`src/rtl/ncpu32k_wb_arb_pkg.sv`:
```
// ---------------------------------------------------------------------------
// ncpu32k_wb_arb_pkg
//
// Shared definitions for the writeback arbiter that sits in front of the
// register file's single write port.
//
// Contents:
//   calc_gw()            width of a grant index for n requesters (min 1)
//   WB_N_REQ_MIN/MAX     legal range of the requester count
//   WB_REQ_*             requester slot assignment on the writeback buses
//
// Build option seen by the users of this package:
//   NCPU_WB_ARB_FIXED_PRIO_EN  fixed lowest-index-first priority instead of
//                              round-robin (see ncpu32k_wb_arbiter)
// ---------------------------------------------------------------------------
package ncpu32k_wb_arb_pkg;

    // Legal range of requester counts for the arbiter.
    localparam int WB_N_REQ_MIN = 2;
    localparam int WB_N_REQ_MAX = 8;

    // Slot assignment of the execute units on the arbiter inputs.
    localparam int WB_REQ_ALU = 0;
    localparam int WB_REQ_LSU = 1;
    localparam int WB_REQ_MUL = 2;
    localparam int WB_REQ_SPR = 3;

    // Number of bits needed to hold an index 0..n-1. The result is at least
    // 1, so that a two-requester arbiter still has a real index signal.
    function automatic int calc_gw(input int n);
        int w;
        w = 1;
        while ((1 << w) < n) begin
            w = w + 1;
        end
        return w;
    endfunction

endpackage

```
`src/rtl/ncpu32k_wb_arbiter_if.sv`:
```
// ---------------------------------------------------------------------------
// ncpu32k_wb_arbiter_if
//
// Bundles the requester side and the register-file side of the writeback
// arbiter.
//
// Parameters: N_REQ requesters, AW address bits, DW data bits; GW is derived.
//
// Signals:
//   req_valid  [N_REQ]     per-requester write request
//   req_addr   [N_REQ*AW]  packed addresses, requester i at [i*AW +: AW]
//   req_dat    [N_REQ*DW]  packed data, requester i at [i*DW +: DW]
//   req_ready  [N_REQ]     one-hot accept
//   rf_we, rf_waddr, rf_wdat  register-file write port
//   rf_ready               register file consumes the write this cycle
//   grant_id   [GW]        requester held in the output stage
//   busy                   output stage occupied
//
// Modports:
//   slave   the arbiter itself
//   master  the surrounding pipeline (requesters + register file)
// ---------------------------------------------------------------------------
interface ncpu32k_wb_arbiter_if
    import ncpu32k_wb_arb_pkg::*;
#(
    parameter int N_REQ = 4,
    parameter int AW    = 5,
    parameter int DW    = 32
);
    localparam int GW = calc_gw(N_REQ);

    logic [N_REQ-1:0]    req_valid;
    logic [N_REQ*AW-1:0] req_addr;
    logic [N_REQ*DW-1:0] req_dat;
    logic [N_REQ-1:0]    req_ready;
    logic                rf_we;
    logic [AW-1:0]       rf_waddr;
    logic [DW-1:0]       rf_wdat;
    logic                rf_ready;
    logic [GW-1:0]       grant_id;
    logic                busy;

    modport slave (
        input  req_valid,
        input  req_addr,
        input  req_dat,
        input  rf_ready,
        output req_ready,
        output rf_we,
        output rf_waddr,
        output rf_wdat,
        output grant_id,
        output busy
    );

    modport master (
        output req_valid,
        output req_addr,
        output req_dat,
        output rf_ready,
        input  req_ready,
        input  rf_we,
        input  rf_waddr,
        input  rf_wdat,
        input  grant_id,
        input  busy
    );

endinterface

```
`src/rtl/ncpu32k_rr_pick.sv`:
```
// ---------------------------------------------------------------------------
// ncpu32k_rr_pick
//
// Combinational rotate-priority picker. Scans the valid vector upward from
// the start index, wrapping modulo N_REQ, and reports the first set bit.
//
// Ports:
//   valid_i  [N_REQ]  candidate requests
//   start_i  [GW]     index with highest priority this cycle (< N_REQ)
//   gnt_o    [N_REQ]  one-hot grant, all zero when nothing is valid
//   idx_o    [GW]     index of the granted bit, 0 when nothing is valid
//   any_o             at least one candidate was valid
// ---------------------------------------------------------------------------
module ncpu32k_rr_pick
    import ncpu32k_wb_arb_pkg::*;
#(
    parameter int N_REQ = 4,
    parameter int GW    = calc_gw(N_REQ)
)(
    input  logic [N_REQ-1:0] valid_i,
    input  logic [GW-1:0]    start_i,
    output logic [N_REQ-1:0] gnt_o,
    output logic [GW-1:0]    idx_o,
    output logic             any_o
);

    // start + k folded back into 0..N_REQ-1; both operands are below N_REQ
    // so a single subtraction is enough.
    function automatic logic [GW-1:0] wrap_idx(input logic [GW-1:0] s, input int k);
        int j;
        j = int'(s) + k;
        if (j >= N_REQ) begin
            j = j - N_REQ;
        end
        return GW'(j);
    endfunction

    logic [GW-1:0] cand;

    // Walk the offsets from the farthest back to the nearest, so the last
    // hit written is the one closest to the start index and wins.
    always_comb begin
        gnt_o = '0;
        idx_o = '0;
        any_o = 1'b0;
        cand  = '0;
        for (int k = N_REQ - 1; k >= 0; k--) begin
            cand = wrap_idx(start_i, k);
            if (valid_i[cand]) begin
                gnt_o       = '0;
                gnt_o[cand] = 1'b1;
                idx_o       = cand;
                any_o       = 1'b1;
            end
        end
    end

endmodule

```
`src/rtl/ncpu32k_wb_arbiter.sv`:
```
// ---------------------------------------------------------------------------
// ncpu32k_wb_arbiter
//
// Shares the register file's single write port among N_REQ writeback
// requesters. One request is granted per cycle into a one-entry registered
// output stage, which drives the write port and holds while the register
// file back-pressures. Writes to r0 are accepted and occupy the stage but
// never raise rf_we.
//
// Ports:
//   clk   clock, all state on the rising edge
//   rst   asynchronous active-high reset
//   bus   ncpu32k_wb_arbiter_if.slave (requester handshakes + write port)
//
// Build option:
//   NCPU_WB_ARB_FIXED_PRIO_EN  defined: the scan always starts at index 0
//                              (lowest index wins, no rotating pointer).
//                              Undefined (default): round-robin.
// ---------------------------------------------------------------------------
module ncpu32k_wb_arbiter
    import ncpu32k_wb_arb_pkg::*;
#(
    parameter int N_REQ = 4,
    parameter int AW    = 5,
    parameter int DW    = 32
)(
    input  logic                clk,
    input  logic                rst,
    ncpu32k_wb_arbiter_if.slave bus
);

    localparam int GW = calc_gw(N_REQ);

    logic              out_valid_q, out_valid_d;
    logic [AW-1:0]     out_addr_q,  out_addr_d;
    logic [DW-1:0]     out_dat_q,   out_dat_d;
    logic [GW-1:0]     grant_id_q,  grant_id_d;

    logic              accept;
    logic              handshake;
    logic [N_REQ-1:0]  pick_gnt;
    logic [GW-1:0]     pick_idx;
    logic              pick_any;
    logic [GW-1:0]     scan_start;

    logic [AW-1:0]     slot_addr [N_REQ];
    logic [DW-1:0]     slot_dat  [N_REQ];

    // Split the packed request buses into per-slot arrays so the payload
    // mux below can index by the grant index directly.
    for (genvar g = 0; g < N_REQ; g++) begin : g_slot
        assign slot_addr[g] = bus.req_addr[g*AW +: AW];
        assign slot_dat[g]  = bus.req_dat[g*DW +: DW];
    end

    // The stage can take a new entry when it is empty or when its current
    // entry retires on this same edge, so there is no bubble between writes.
    assign accept    = !out_valid_q || bus.rf_ready;
    assign handshake = accept && pick_any;

`ifdef NCPU_WB_ARB_FIXED_PRIO_EN
    assign scan_start = '0;
`else
    logic [GW-1:0] rr_ptr_q, rr_ptr_d;

    assign scan_start = rr_ptr_q;

    // After a grant the requester just served drops to lowest priority.
    always_comb begin
        rr_ptr_d = rr_ptr_q;
        if (handshake) begin
            if (pick_idx == GW'(N_REQ - 1)) begin
                rr_ptr_d = '0;
            end else begin
                rr_ptr_d = pick_idx + GW'(1);
            end
        end
    end

    always_ff @(posedge clk or posedge rst) begin
        if (rst) begin
            rr_ptr_q <= '0;
        end else begin
            rr_ptr_q <= rr_ptr_d;
        end
    end
`endif

    ncpu32k_rr_pick #(
        .N_REQ (N_REQ),
        .GW    (GW)
    ) u_pick (
        .valid_i (bus.req_valid),
        .start_i (scan_start),
        .gnt_o   (pick_gnt),
        .idx_o   (pick_idx),
        .any_o   (pick_any)
    );

    // Only the picked requester sees ready, and only when the stage can
    // actually take it; a full stage under back-pressure accepts nobody.
    assign bus.req_ready = accept ? pick_gnt : '0;

    // Output stage next state: load on handshake, drain when the register
    // file consumes the entry and nobody is waiting, otherwise hold.
    always_comb begin
        out_valid_d = out_valid_q;
        out_addr_d  = out_addr_q;
        out_dat_d   = out_dat_q;
        grant_id_d  = grant_id_q;
        if (accept) begin
            if (pick_any) begin
                out_valid_d = 1'b1;
                out_addr_d  = slot_addr[pick_idx];
                out_dat_d   = slot_dat[pick_idx];
                grant_id_d  = pick_idx;
            end else begin
                out_valid_d = 1'b0;
            end
        end
    end

    // Reset throws away any held entry, so it is never written.
    always_ff @(posedge clk or posedge rst) begin
        if (rst) begin
            out_valid_q <= 1'b0;
            out_addr_q  <= '0;
            out_dat_q   <= '0;
            grant_id_q  <= '0;
        end else begin
            out_valid_q <= out_valid_d;
            out_addr_q  <= out_addr_d;
            out_dat_q   <= out_dat_d;
            grant_id_q  <= grant_id_d;
        end
    end

    // r0 is hardwired to zero: an entry addressed to it is consumed like any
    // other but never reaches the write enable.
    assign bus.rf_we    = out_valid_q && (out_addr_q != '0);
    assign bus.rf_waddr = out_addr_q;
    assign bus.rf_wdat  = out_dat_q;
    assign bus.grant_id = grant_id_q;
    assign bus.busy     = out_valid_q;

endmodule

```
`src/flat_wrapper.sv`:
```
// flat-port wrapper written by rule: the top's interface ports become plain ports
module ncpu32k_wb_arbiter_flat import ncpu32k_wb_arb_pkg::*;
#(
    parameter int N_REQ = 4,
    parameter int AW    = 5,
    parameter int DW    = 32
)
  (clk, rst, bus_req_valid, bus_req_addr, bus_req_dat, bus_rf_ready, bus_req_ready, bus_rf_we, bus_rf_waddr, bus_rf_wdat, bus_grant_id, bus_busy);
  ncpu32k_wb_arbiter_if #(.N_REQ(N_REQ), .AW(AW), .DW(DW)) bus_i ();
  input  logic clk;
  input  logic rst;
  input wire logic [$bits(bus_i.req_valid)-1:0] bus_req_valid;
  input wire logic [$bits(bus_i.req_addr)-1:0] bus_req_addr;
  input wire logic [$bits(bus_i.req_dat)-1:0] bus_req_dat;
  input wire logic [$bits(bus_i.rf_ready)-1:0] bus_rf_ready;
  output wire logic [$bits(bus_i.req_ready)-1:0] bus_req_ready;
  output wire logic [$bits(bus_i.rf_we)-1:0] bus_rf_we;
  output wire logic [$bits(bus_i.rf_waddr)-1:0] bus_rf_waddr;
  output wire logic [$bits(bus_i.rf_wdat)-1:0] bus_rf_wdat;
  output wire logic [$bits(bus_i.grant_id)-1:0] bus_grant_id;
  output wire logic [$bits(bus_i.busy)-1:0] bus_busy;
  assign bus_i.req_valid = bus_req_valid;
  assign bus_i.req_addr = bus_req_addr;
  assign bus_i.req_dat = bus_req_dat;
  assign bus_i.rf_ready = bus_rf_ready;
  assign bus_req_ready = bus_i.req_ready;
  assign bus_rf_we = bus_i.rf_we;
  assign bus_rf_waddr = bus_i.rf_waddr;
  assign bus_rf_wdat = bus_i.rf_wdat;
  assign bus_grant_id = bus_i.grant_id;
  assign bus_busy = bus_i.busy;
  ncpu32k_wb_arbiter #(.N_REQ(N_REQ), .AW(AW), .DW(DW)) u_core (.clk(clk), .rst(rst), .bus(bus_i));
endmodule
```
`config.mk`:
```
export PLATFORM = asap7
export DESIGN_NAME = ncpu32k_wb_arbiter_flat
export DESIGN_NICKNAME = d
export VERILOG_FILES = /design/src/rtl/ncpu32k_wb_arb_pkg.sv /design/src/rtl/ncpu32k_wb_arbiter_if.sv /design/src/rtl/ncpu32k_rr_pick.sv /design/src/rtl/ncpu32k_wb_arbiter.sv /design/src/flat_wrapper.sv
export SDC_FILE = /design/constraint.sdc
export NUM_CORES = 1
export LEC_CHECK = 0
export ABC_CLOCK_PERIOD_IN_PS = 430
export BUFFER_PORTS_ARGS = -buffer_cell BUFx2_ASAP7_75t_R
export CORE_MARGIN = 2.5
export CORE_UTILIZATION = 35
export CORNER = BC
export CTS_BUF_LIST = BUFx4_ASAP7_75t_R
export CTS_CLUSTER_DIAMETER = 10
export DETAILED_ROUTE_END_ITERATION = 8
export MAX_ROUTING_LAYER = M5
export PLACE_DENSITY_LB_ADDON = 0.3
export SYNTH_ARGS = -nofsm -noshare
export SYNTH_HDL_FRONTEND = slang
export SYNTH_SLANG_ARGS = --single-unit
```
`constraint.sdc`:
```
# times in ps, capacitances in fF
create_clock -name clk -period 430 [get_ports clk]
set_input_delay 86 -clock clk [delete_from_list [all_inputs] [get_ports clk]]
set_output_delay 86 -clock clk [all_outputs]
set_load 10 [all_outputs]
```
==> metrics.cfg, run 1 <==
[timing]
max-slew-margin-rel = 0.463
period_share = 0.713
tns_ps = 0
finalMaxSlewViolations = 0
finalHoldViolCount = 0
grt_setup_unrepaired = false
skew_ps = 2.55
setup_viol = 0
finalWorstPathRequiredPeriod_ps = 307
fmax_mhz = 3260
tightest_slew_ps = 172

[drt]
drtPass1Iterations = 4
drc = 0
vias = 4412
wl_per_cell_um = 2.29
wl_m3_um = 633
wl_m2_um = 543
ant_nets = 0
m4RoutedLength_um = 234
via_per_inst = 6.38
drtIter0Drc = 105
wirelength_um = 1580

[logic_synthesis]
ys_ff_latch = 42
synth_area_sq_um = 47.5
avgSynthCellArea_sq_um = 0.123
synth_cells = 385
netlist_top_cells_area = DFFASRHQNx1 (33%), AND2x2 (21%), AO221x1 (11%), AO21x1 (10%), OA21x2 (6.9%)
synth.largest_area_cell = DFFASRHQNx1
ys_seq_area_frac = 0.335
synth_top_area_frac = 0.335
ys_types = 29
yosys_warnings = 1

[clock_tree]
numClockSinks = 42
cts_tree = done
htree_levels = 2
clock_latency_ps = 43
hold_buffers = 0
ctsResizeCount = 0
post_cts.repair.setup_buffers = 0
clk_pin_slew_worst_paths_ps = 19
tritoncts.num_buffers = 5
cts-root-buf = BUFx4
cts.path.max_buffers = 2

[pwr]
power.density_mw_per_mm2 = 12600
vdd_ir_drop_max_mv = 2.98
p_leak_nw = 34.8

[status]
status = finished clean

[final_layout]
final_cells = 691
antenna_cells = 0
drive_gt1_frac = 0.610
syn_to_final_growth_pct = 35.6
multiInputGateArea_sq_um = 26.5
fillers = 740
regArea_sq_um = 15.9
final_nets = 761

[worst_setup_path]
rrSetupSlack_ps = 144
cp.arrival_ps = 221
cp-startpoint = u_core.rr_ptr_q[1]
worstSetupPathType = flip-flop to primary output
path_cells = AND2x2 > AO21x2 > NAND2x1 > AND4x1 > BUFx2
crit_family = flip-flops
worstPathMaxFanout = 8
end_kind = primary output
required_ps = 344
crit_path_top_delay_cell = DFFASRHQNx1
reg2reg_from = u_core.rr_ptr_q[1]
cpPeakStageDelay_ps = 67
start_kind = flip-flop
path_buf_inv = 1

[flow_run]
cap_violations = 0

[floorplanning]
num_io_pins = 200
core_area_sq_um = 132
die_x_um = 16.7
start_util = 0.361
rows = 42
die-area_sq_um = 277
die_h_um = 16.7

[grt]
grt_pass1_vias = 4272
track_usage = 0.0867
grt_max_degree = 48
grt_pass1_wl_um = 2360
overflow = 0

[min_path]
min-delay-start = u_core.bus.grant_id[1]
hold_path_class = flip-flop to flip-flop

[placement]
io_buffer_count = 199
gp_congestion = 0.594
dp_hpwl_um = 1310
placed_cells = 683

-- cells by family after synthesis --
logic type,Yosys count,share of synthesized area
and+or+nand+nor,128,0.239
other,1,0.000920
AOI/OAI and AO/OA,136,0.318
DFF,42,0.335
buffers and inverters,78,0.107
-- flip-flops by register name, summed over array words and instances, names as in the netlist --
register             count
u_core.rr_ptr_q          2
u_core.bus.busy          1
u_core.bus.grant_id      2
u_core.bus.rf_wdat      32
u_core.bus.rf_waddr      5
-- stage by stage --
step / power (mW) / hold WS, ps / cell area, sq um / util / worst slack (ps)
detailed placement: 0.739 / 47.9 / 63.8 / 0.484 / 126
global placement: 0.735 / 48.0 / 63.8 / 0.484 / 130
global route: 0.843 / 50.3 / 64.5 / 0.490 / 116
CTS: 0.820 / 48.5 / 64.5 / 0.490 / 123
finish: 0.813 / 48.2 / 64.5 / 0.490 / 123
floorplan: 0.645 / 76.9 / 49.3 / - / 152
-- synthesized netlist by cell type --
cell type / number
TIEHIx1: 1
OA22x2: 1
AOI21x1: 1
INVx3: 1
OA21x2: 32
INVx1: 46
OAI21x1: 2
BUFx2: 19
AO21x1: 55
AO22x1: 2
BUFx6f: 9
NOR2x2: 1
AOI211x1: 1
OAI22x1: 1
OR2x2: 2
AO221x1: 37
AO211x2: 1
NAND2x1: 1
AND4x1: 1
AO21x2: 1
OA211x2: 2
BUFx3: 1
OR4x1: 2
NAND2x2: 1
NOR2x1: 1
BUFx4f: 2
AND2x2: 116
AND3x1: 3
DFFASRHQNx1: 42
-- report_power, final --
| part | internal [mW] | leakage [nW] | switching (mW) | total (mW) |
|---|---|---|---|---|
| clock | 0.0310 | 0.511 | 0.0507 | 0.0817 |
| combinational | 0.207 | 29.5 | 0.316 | 0.523 |
| sequential | 0.190 | 4.81 | 0.0175 | 0.208 |
-- layer usage --
layer  global-route usage  share of wire  vias to the layer above
M1                      -              -                     1702
M2                  0.127           0.34                     2292
M3                  0.115           0.40                      309
M4                 0.0460           0.15                      109
M5                 0.0441           0.11                        0
M6                      -              0                        0
M7                      -              0                        -
-- worst reg2reg max path: cells and delay by family, from the launching register on --
kind	cells	stage delay, ps
compound gates	4	104
simple gates	2	77
flops	1	67
buf+inv	1	35
-- placed cells by master (no fill, tap or decap), types with 3 or more instances in the layout --
master and n:
BUFx2 199, AO21x1 55, DFFASRHQNx1 42, OA21x2 32, TIEHIx1 42, AO221x1 37
INVx1 46, AND2x2 116, BUFx4 5, AND3x1 3, BUFx3 4
-- final timing paths --
| check | cells past startpoint | endpoint |
|---|---|---|
| setup reg to reg | 7 | u_core.bus.rf_wdat[4] |
| min in group asynchronous | 2 | u_core.bus.rf_wdat[16] |
| hold / removal | 2 | u_core.bus.grant_id[1] |
| hold reg to reg | 2 | u_core.bus.grant_id[1] |
| max in group asynchronous | 3 | u_core.bus.rf_wdat[10] |
| setup / recovery | 5 | bus_req_ready[3] |
-- cell type report --
class                      count  area share
tie                           42      0.0285
multi-input combinational    264       0.411
inverter                      47      0.0323
sequential                    42       0.247
clock buffer                   5     0.00791
timing repair buffer         204       0.233
clock inverter                 3     0.00317
tap                           84      0.0380
(Power assumes the default switching activity.)
==> run 2, diff against run 1 <==
--- a/config.mk
+++ b/config.mk
@@ -5,7 +5,7 @@
 export SDC_FILE = /design/constraint.sdc
 export NUM_CORES = 1
 export LEC_CHECK = 0
-export ABC_CLOCK_PERIOD_IN_PS = 430
+export ABC_CLOCK_PERIOD_IN_PS = 270
 export BUFFER_PORTS_ARGS = -buffer_cell BUFx2_ASAP7_75t_R
 export CORE_MARGIN = 2.5
 export CORE_UTILIZATION = 35
==> constraint.sdc (replaced) <==
# times in ps, capacitances in fF
create_clock -name clk -period 270 [get_ports clk]
set_input_delay 54 -clock clk [delete_from_list [all_inputs] [get_ports clk]]
set_output_delay 54 -clock clk [all_outputs]
set_load 10 [all_outputs]
==> run 2 against run 1 <==
Cell area up 0.61%. Highest routed layer unchanged. Critical path depth unchanged. Global-route usage about the same. Power up 60%. Non-clock buffer count up 3. Sequential power up 57%. Largest cell class unchanged. Register-to-register slack worse by 120 ps. Sequential share of layout area down 0.15 points. Die area unchanged. Cell count up 0.43%. Flip-flop and latch count unchanged.
==> metrics.cfg, run 2 (synthesis results as in run 1) <==
[status]
status = finished clean

[grt]
grt_max_degree = 43
grt_pass1_vias = 4208
track_usage = 0.0866
grt_pass1_wl_um = 2330
overflow = 0

[worst_setup_path]
cp.arrival_ps = 207
worstSetupPathType = flip-flop to primary output
start_kind = flip-flop
required_ps = 216
worstPathMaxFanout = 5
end_kind = primary output

[min_path]
hold_path_class = input pin to flip-flop

[final_layout]
largest_register_ffs = 32
final_cell_mix = BUFx2 (199), AND2x2 (116), AO21x1 (55)
antenna_cells = 0
layout_commonest_cell = BUFx2
final_nets = 764
syn_to_final_growth_pct = 36.5
drive_gt1_frac = 0.611

[floorplanning]
start_util = 0.361
die_x_um = 16.7
num_io_pins = 200
rows = 42
core_area_sq_um = 132
die_h_um = 16.7
die-area_sq_um = 277

[clock_tree]
tritoncts.num_buffers = 5
cts_tree = done
numClockSinks = 42
cts.path.max_buffers = 2
clk_pin_slew_worst_paths_ps = 19
htree_levels = 2
cts-root-buf = BUFx4
clock_latency_ps = 43
hold_buffers = 0
ctsResizeCount = 0

[drt]
drtIter0Drc = 114
drc = 0
drtPass1Iterations = 4
wl_per_cell_um = 2.26
vias = 4299
wirelength_um = 1570
ant_nets = 0
via_per_inst = 6.19

[timing]
layout_setup_ws_ps = 9.44
max-slew-margin-rel = 0.625
fmax_mhz = 3840
setup_viol = 0
finalHoldViolCount = 0
period_share = 0.965
grt_setup_unrepaired = false
finalWorstPathRequiredPeriod_ps = 261
tightest_slew_ps = 120
finalMaxSlewViolations = 0
skew_ps = 3.30
tns_ps = 0
holdWs_ps = 25.6

[pwr]
vdd_ir_drop_max_mv = 4.81
power.density_mw_per_mm2 = 20100
p_leak_nw = 35.1

[placement]
post-place-ws_ps = 30.4
gp_congestion = 0.595
io_buffer_count = 199
dp_hpwl_um = 1290

[flow_run]
cap_violations = 0

## run 2: cell types whose count changed in the layout (fill, tap and decap cells not counted)
cell and delta:
BUFx6f +2, BUFx3 +1, BUFx4 +1, INVx4 -1
## run 2: final cells by class
type	count	area, sq um
timing repair buffer	207	15.4
clock inverter	2	0.117
inverter	47	2.08
clock buffer	6	0.612
tap	84	2.45
multi-input combinational	264	26.5
sequential	42	15.9
tie	42	1.84
fill	734	66.8
## run 2: power breakdown
| part | leakage (nW) | internal [mW] | switching [mW] | total [mW] |
|---|---|---|---|---|
| combinational | 29.8 | 0.335 | 0.508 | 0.844 |
| sequential | 4.81 | 0.303 | 0.0230 | 0.326 |
| clock | 0.522 | 0.0557 | 0.0786 | 0.134 |
## run 2: critical path, stage by stage (launching register included)
cell	delay, ps
DFFASRHQNx1	57
AND2x2	24
AO21x2	22
NAND2x1	10
AND4x1	22
BUFx2	26
## run 2: path summary, 6_finish.rpt
kind,from,endpoint,slack (ps),depth (start not counted)
min in group asynchronous,rst,u_core.bus.rf_wdat[15],40,3
max in group asynchronous,rst,u_core.bus.grant_id[1],207,3
setup / recovery,u_core.rr_ptr_q[1],bus_req_ready[3],9,5
setup reg to reg,u_core.rr_ptr_q[1],u_core.bus.rf_wdat[14],26,8
hold reg to reg,u_core.bus.grant_id[1],u_core.bus.grant_id[1],49,2
hold / removal,bus_rf_ready,u_core.bus.busy,26,3
## run 2: metrics by stage
stage / power (mW) / std cells / cell area [sq um] / utilization
3_3_place_gp: 1.18 / 685 / 64.1 / 0.487
4_1_cts: 1.32 / 694 / 64.9 / 0.493
6_report: 1.30 / 694 / 64.9 / 0.493
2_1_floorplan: 1.03 / 426 / 49.3 / -
3_5_place_dp: 1.18 / 685 / 64.1 / 0.487
5_1_grt: 1.35 / 694 / 64.9 / 0.493
## run 2: timing repair
action / 4_1_cts / 5_1_grt
endpoints found under the setup margin: 1 / 0
endpoints found under the hold margin: 0 / 0
setup buffers: 1 / 0
## run 2: per-layer routing
metal | routed length, um | track usage | vias to the layer above | share of wire
M1 | - | - | 1708 | -
M2 | 542 | 0.126 | 2154 | 0.35
M3 | 610 | 0.113 | 324 | 0.39
M4 | 238 | 0.0458 | 113 | 0.15
M5 | 177 | 0.0467 | 0 | 0.11
M6 | 0 | - | 0 | 0
M7 | 0 | - | - | 0
==> run 3, diff against run 2 <==
--- a/config.mk
+++ b/config.mk
@@ -15,6 +15,7 @@
 export DETAILED_ROUTE_END_ITERATION = 8
 export MAX_ROUTING_LAYER = M5
 export PLACE_DENSITY_LB_ADDON = 0.3
+export RECOVER_POWER = 50
 export SYNTH_ARGS = -nofsm -noshare
 export SYNTH_HDL_FRONTEND = slang
 export SYNTH_SLANG_ARGS = --single-unit
==> run 3 against run 2 <==
Sequential share of layout area about the same. Clock skew about the same. Fmax up 0.13%. Utilization about the same. Die area unchanged. Register-to-register slack about the same. Count of clock-buffer cells in the layout unchanged. Sequential power about the same. Highest routed layer unchanged.
==> metrics.cfg, run 3 (synthesis results as in run 1) <==
[status]
status = finished clean

[drt]
wl_per_cell_um = 2.26
via_per_inst = 6.19
drtPass1Iterations = 4
vias = 4299
drc = 0
drtIter0Drc = 97
wirelength_um = 1570
ant_nets = 0

[worst_setup_path]
path_cells = AND2x2 > AO21x2 > NAND2x1 > AND4x1 > BUFx2
reg2reg_from = u_core.rr_ptr_q[1]
crit_path_top_delay_cell = DFFASRHQNx1
worstSetupPathType = flip-flop to primary output
r2r_end = u_core.bus.rf_wdat[14]
cp.arrival_ps = 206
cp_num_cells = 5
start_kind = flip-flop
cpPeakStageDelay_ps = 57
crit_family = flip-flops
worstRegToRegCells = 8
worstPathMaxFanout = 5
required_ps = 216
path_buf_inv = 1
rrSetupSlack_ps = 27
end_kind = primary output

[timing]
grt_setup_unrepaired = false
finalWorstPathRequiredPeriod_ps = 260
fmax_mhz = 3840
tns_ps = 0
finalMaxSlewViolations = 0
period_share = 0.964
max-slew-margin-rel = 0.561
finalHoldViolCount = 0
setup_viol = 0
skew_ps = 3.28
tightest_slew_ps = 140

[grt]
grt_max_degree = 43
grt_pass1_vias = 4208
grt_pass1_wl_um = 2330
track_usage = 0.0866
overflow = 0

[clock_tree]
cts_tree = done
clk_pin_slew_worst_paths_ps = 19
numClockSinks = 42
cts-root-buf = BUFx4
htree_levels = 2
hold_buffers = 0
cts.path.max_buffers = 2
clock_latency_ps = 43
tritoncts.num_buffers = 5

[final_layout]
finish.instance_area_sq_um = 64.9
final_cell_mix = BUFx2 (200), AND2x2 (116), AO21x1 (55)
largest_register_ffs = 32
antenna_cells = 0
syn_to_final_growth_pct = 36.4
drive_gt1_frac = 0.611
final_nets = 764
layout_commonest_cell = BUFx2

[flow_run]
cap_violations = 0

[placement]
gp_congestion = 0.595
dpl_cell_area_sq_um = 64.1
io_buffer_count = 199
dp_hpwl_um = 1290

[pwr]
p_leak_nw = 35.1
power.density_mw_per_mm2 = 20100
vdd_ir_drop_max_mv = 4.81

[floorplanning]
start_util = 0.361
rows = 42
die_h_um = 16.7
die_x_um = 16.7
die-area_sq_um = 277
num_io_pins = 200
core_area_sq_um = 132

[min_path]
min_to = u_core.bus.busy
hold_path_class = input pin to flip-flop
hold_path_depth = 3
min-delay-start = bus_rf_ready

## run 3: area by class of cell
class                           instances  area [sq um]
Sequential cell                        42          15.9
Fill cell                             735          66.8
Clock buffer                            6         0.612
Multi-Input combinational cell        264          26.5
Inverter                               47          2.08
Timing Repair Buffer                  207          15.4
Clock inverter                          2         0.117
Tap cell                               84          2.45
Tie cell                               42          1.84
## run 3: per-layer routing
layer  track usage  vias to the layer above  wire length (um)
M1               -                     1708                 -
M2           0.126                     2159               542
M3           0.113                      319               609
M4          0.0458                      113               239
M5          0.0467                        0               177
M6               -                        0                 0
M7               -                        -                 0
## run 3: power by group
group          internal [mW]  switching, mW
registers              0.303         0.0229
clock network         0.0557         0.0786
logic                  0.335          0.509
## run 3: tightest hold or removal path, cell delays in order
cell and delay (ps):
BUFx2 11, INVx1 4, AO21x1 13
## run 3: repair_timing
item	4_1_cts	5_1_grt
endpoints found under the setup margin	1	0
endpoints found under the hold margin	0	0
setup buffers	1	0
gates resized for setup	0	0
## run 3: stage by stage
stage	setup slack (ps)	instances	util	hold slack [ps]	total power [mW]
finish	9.79	694	0.493	25.6	1.30
CTS	10.1	694	0.493	24.9	1.32
global placement	32.4	685	0.487	48.1	1.18
floorplan	56.0	426	-	59.9	1.03
global route	5.07	694	0.493	25.5	1.35
detailed placement	30.4	685	0.487	48.0	1.18
## run 3: worst max-delay path by stage
stage,from,endpoint
floorplan,bus_req_valid[0],bus_req_ready[3]
global placement,bus_req_valid[2],u_core.bus.rf_wdat[7]
detailed placement,bus_req_valid[2],u_core.bus.rf_wdat[7]
CTS,u_core.rr_ptr_q[1],bus_req_ready[3]
global route,u_core.rr_ptr_q[1],bus_req_ready[3]
finish,u_core.rr_ptr_q[1],bus_req_ready[3]
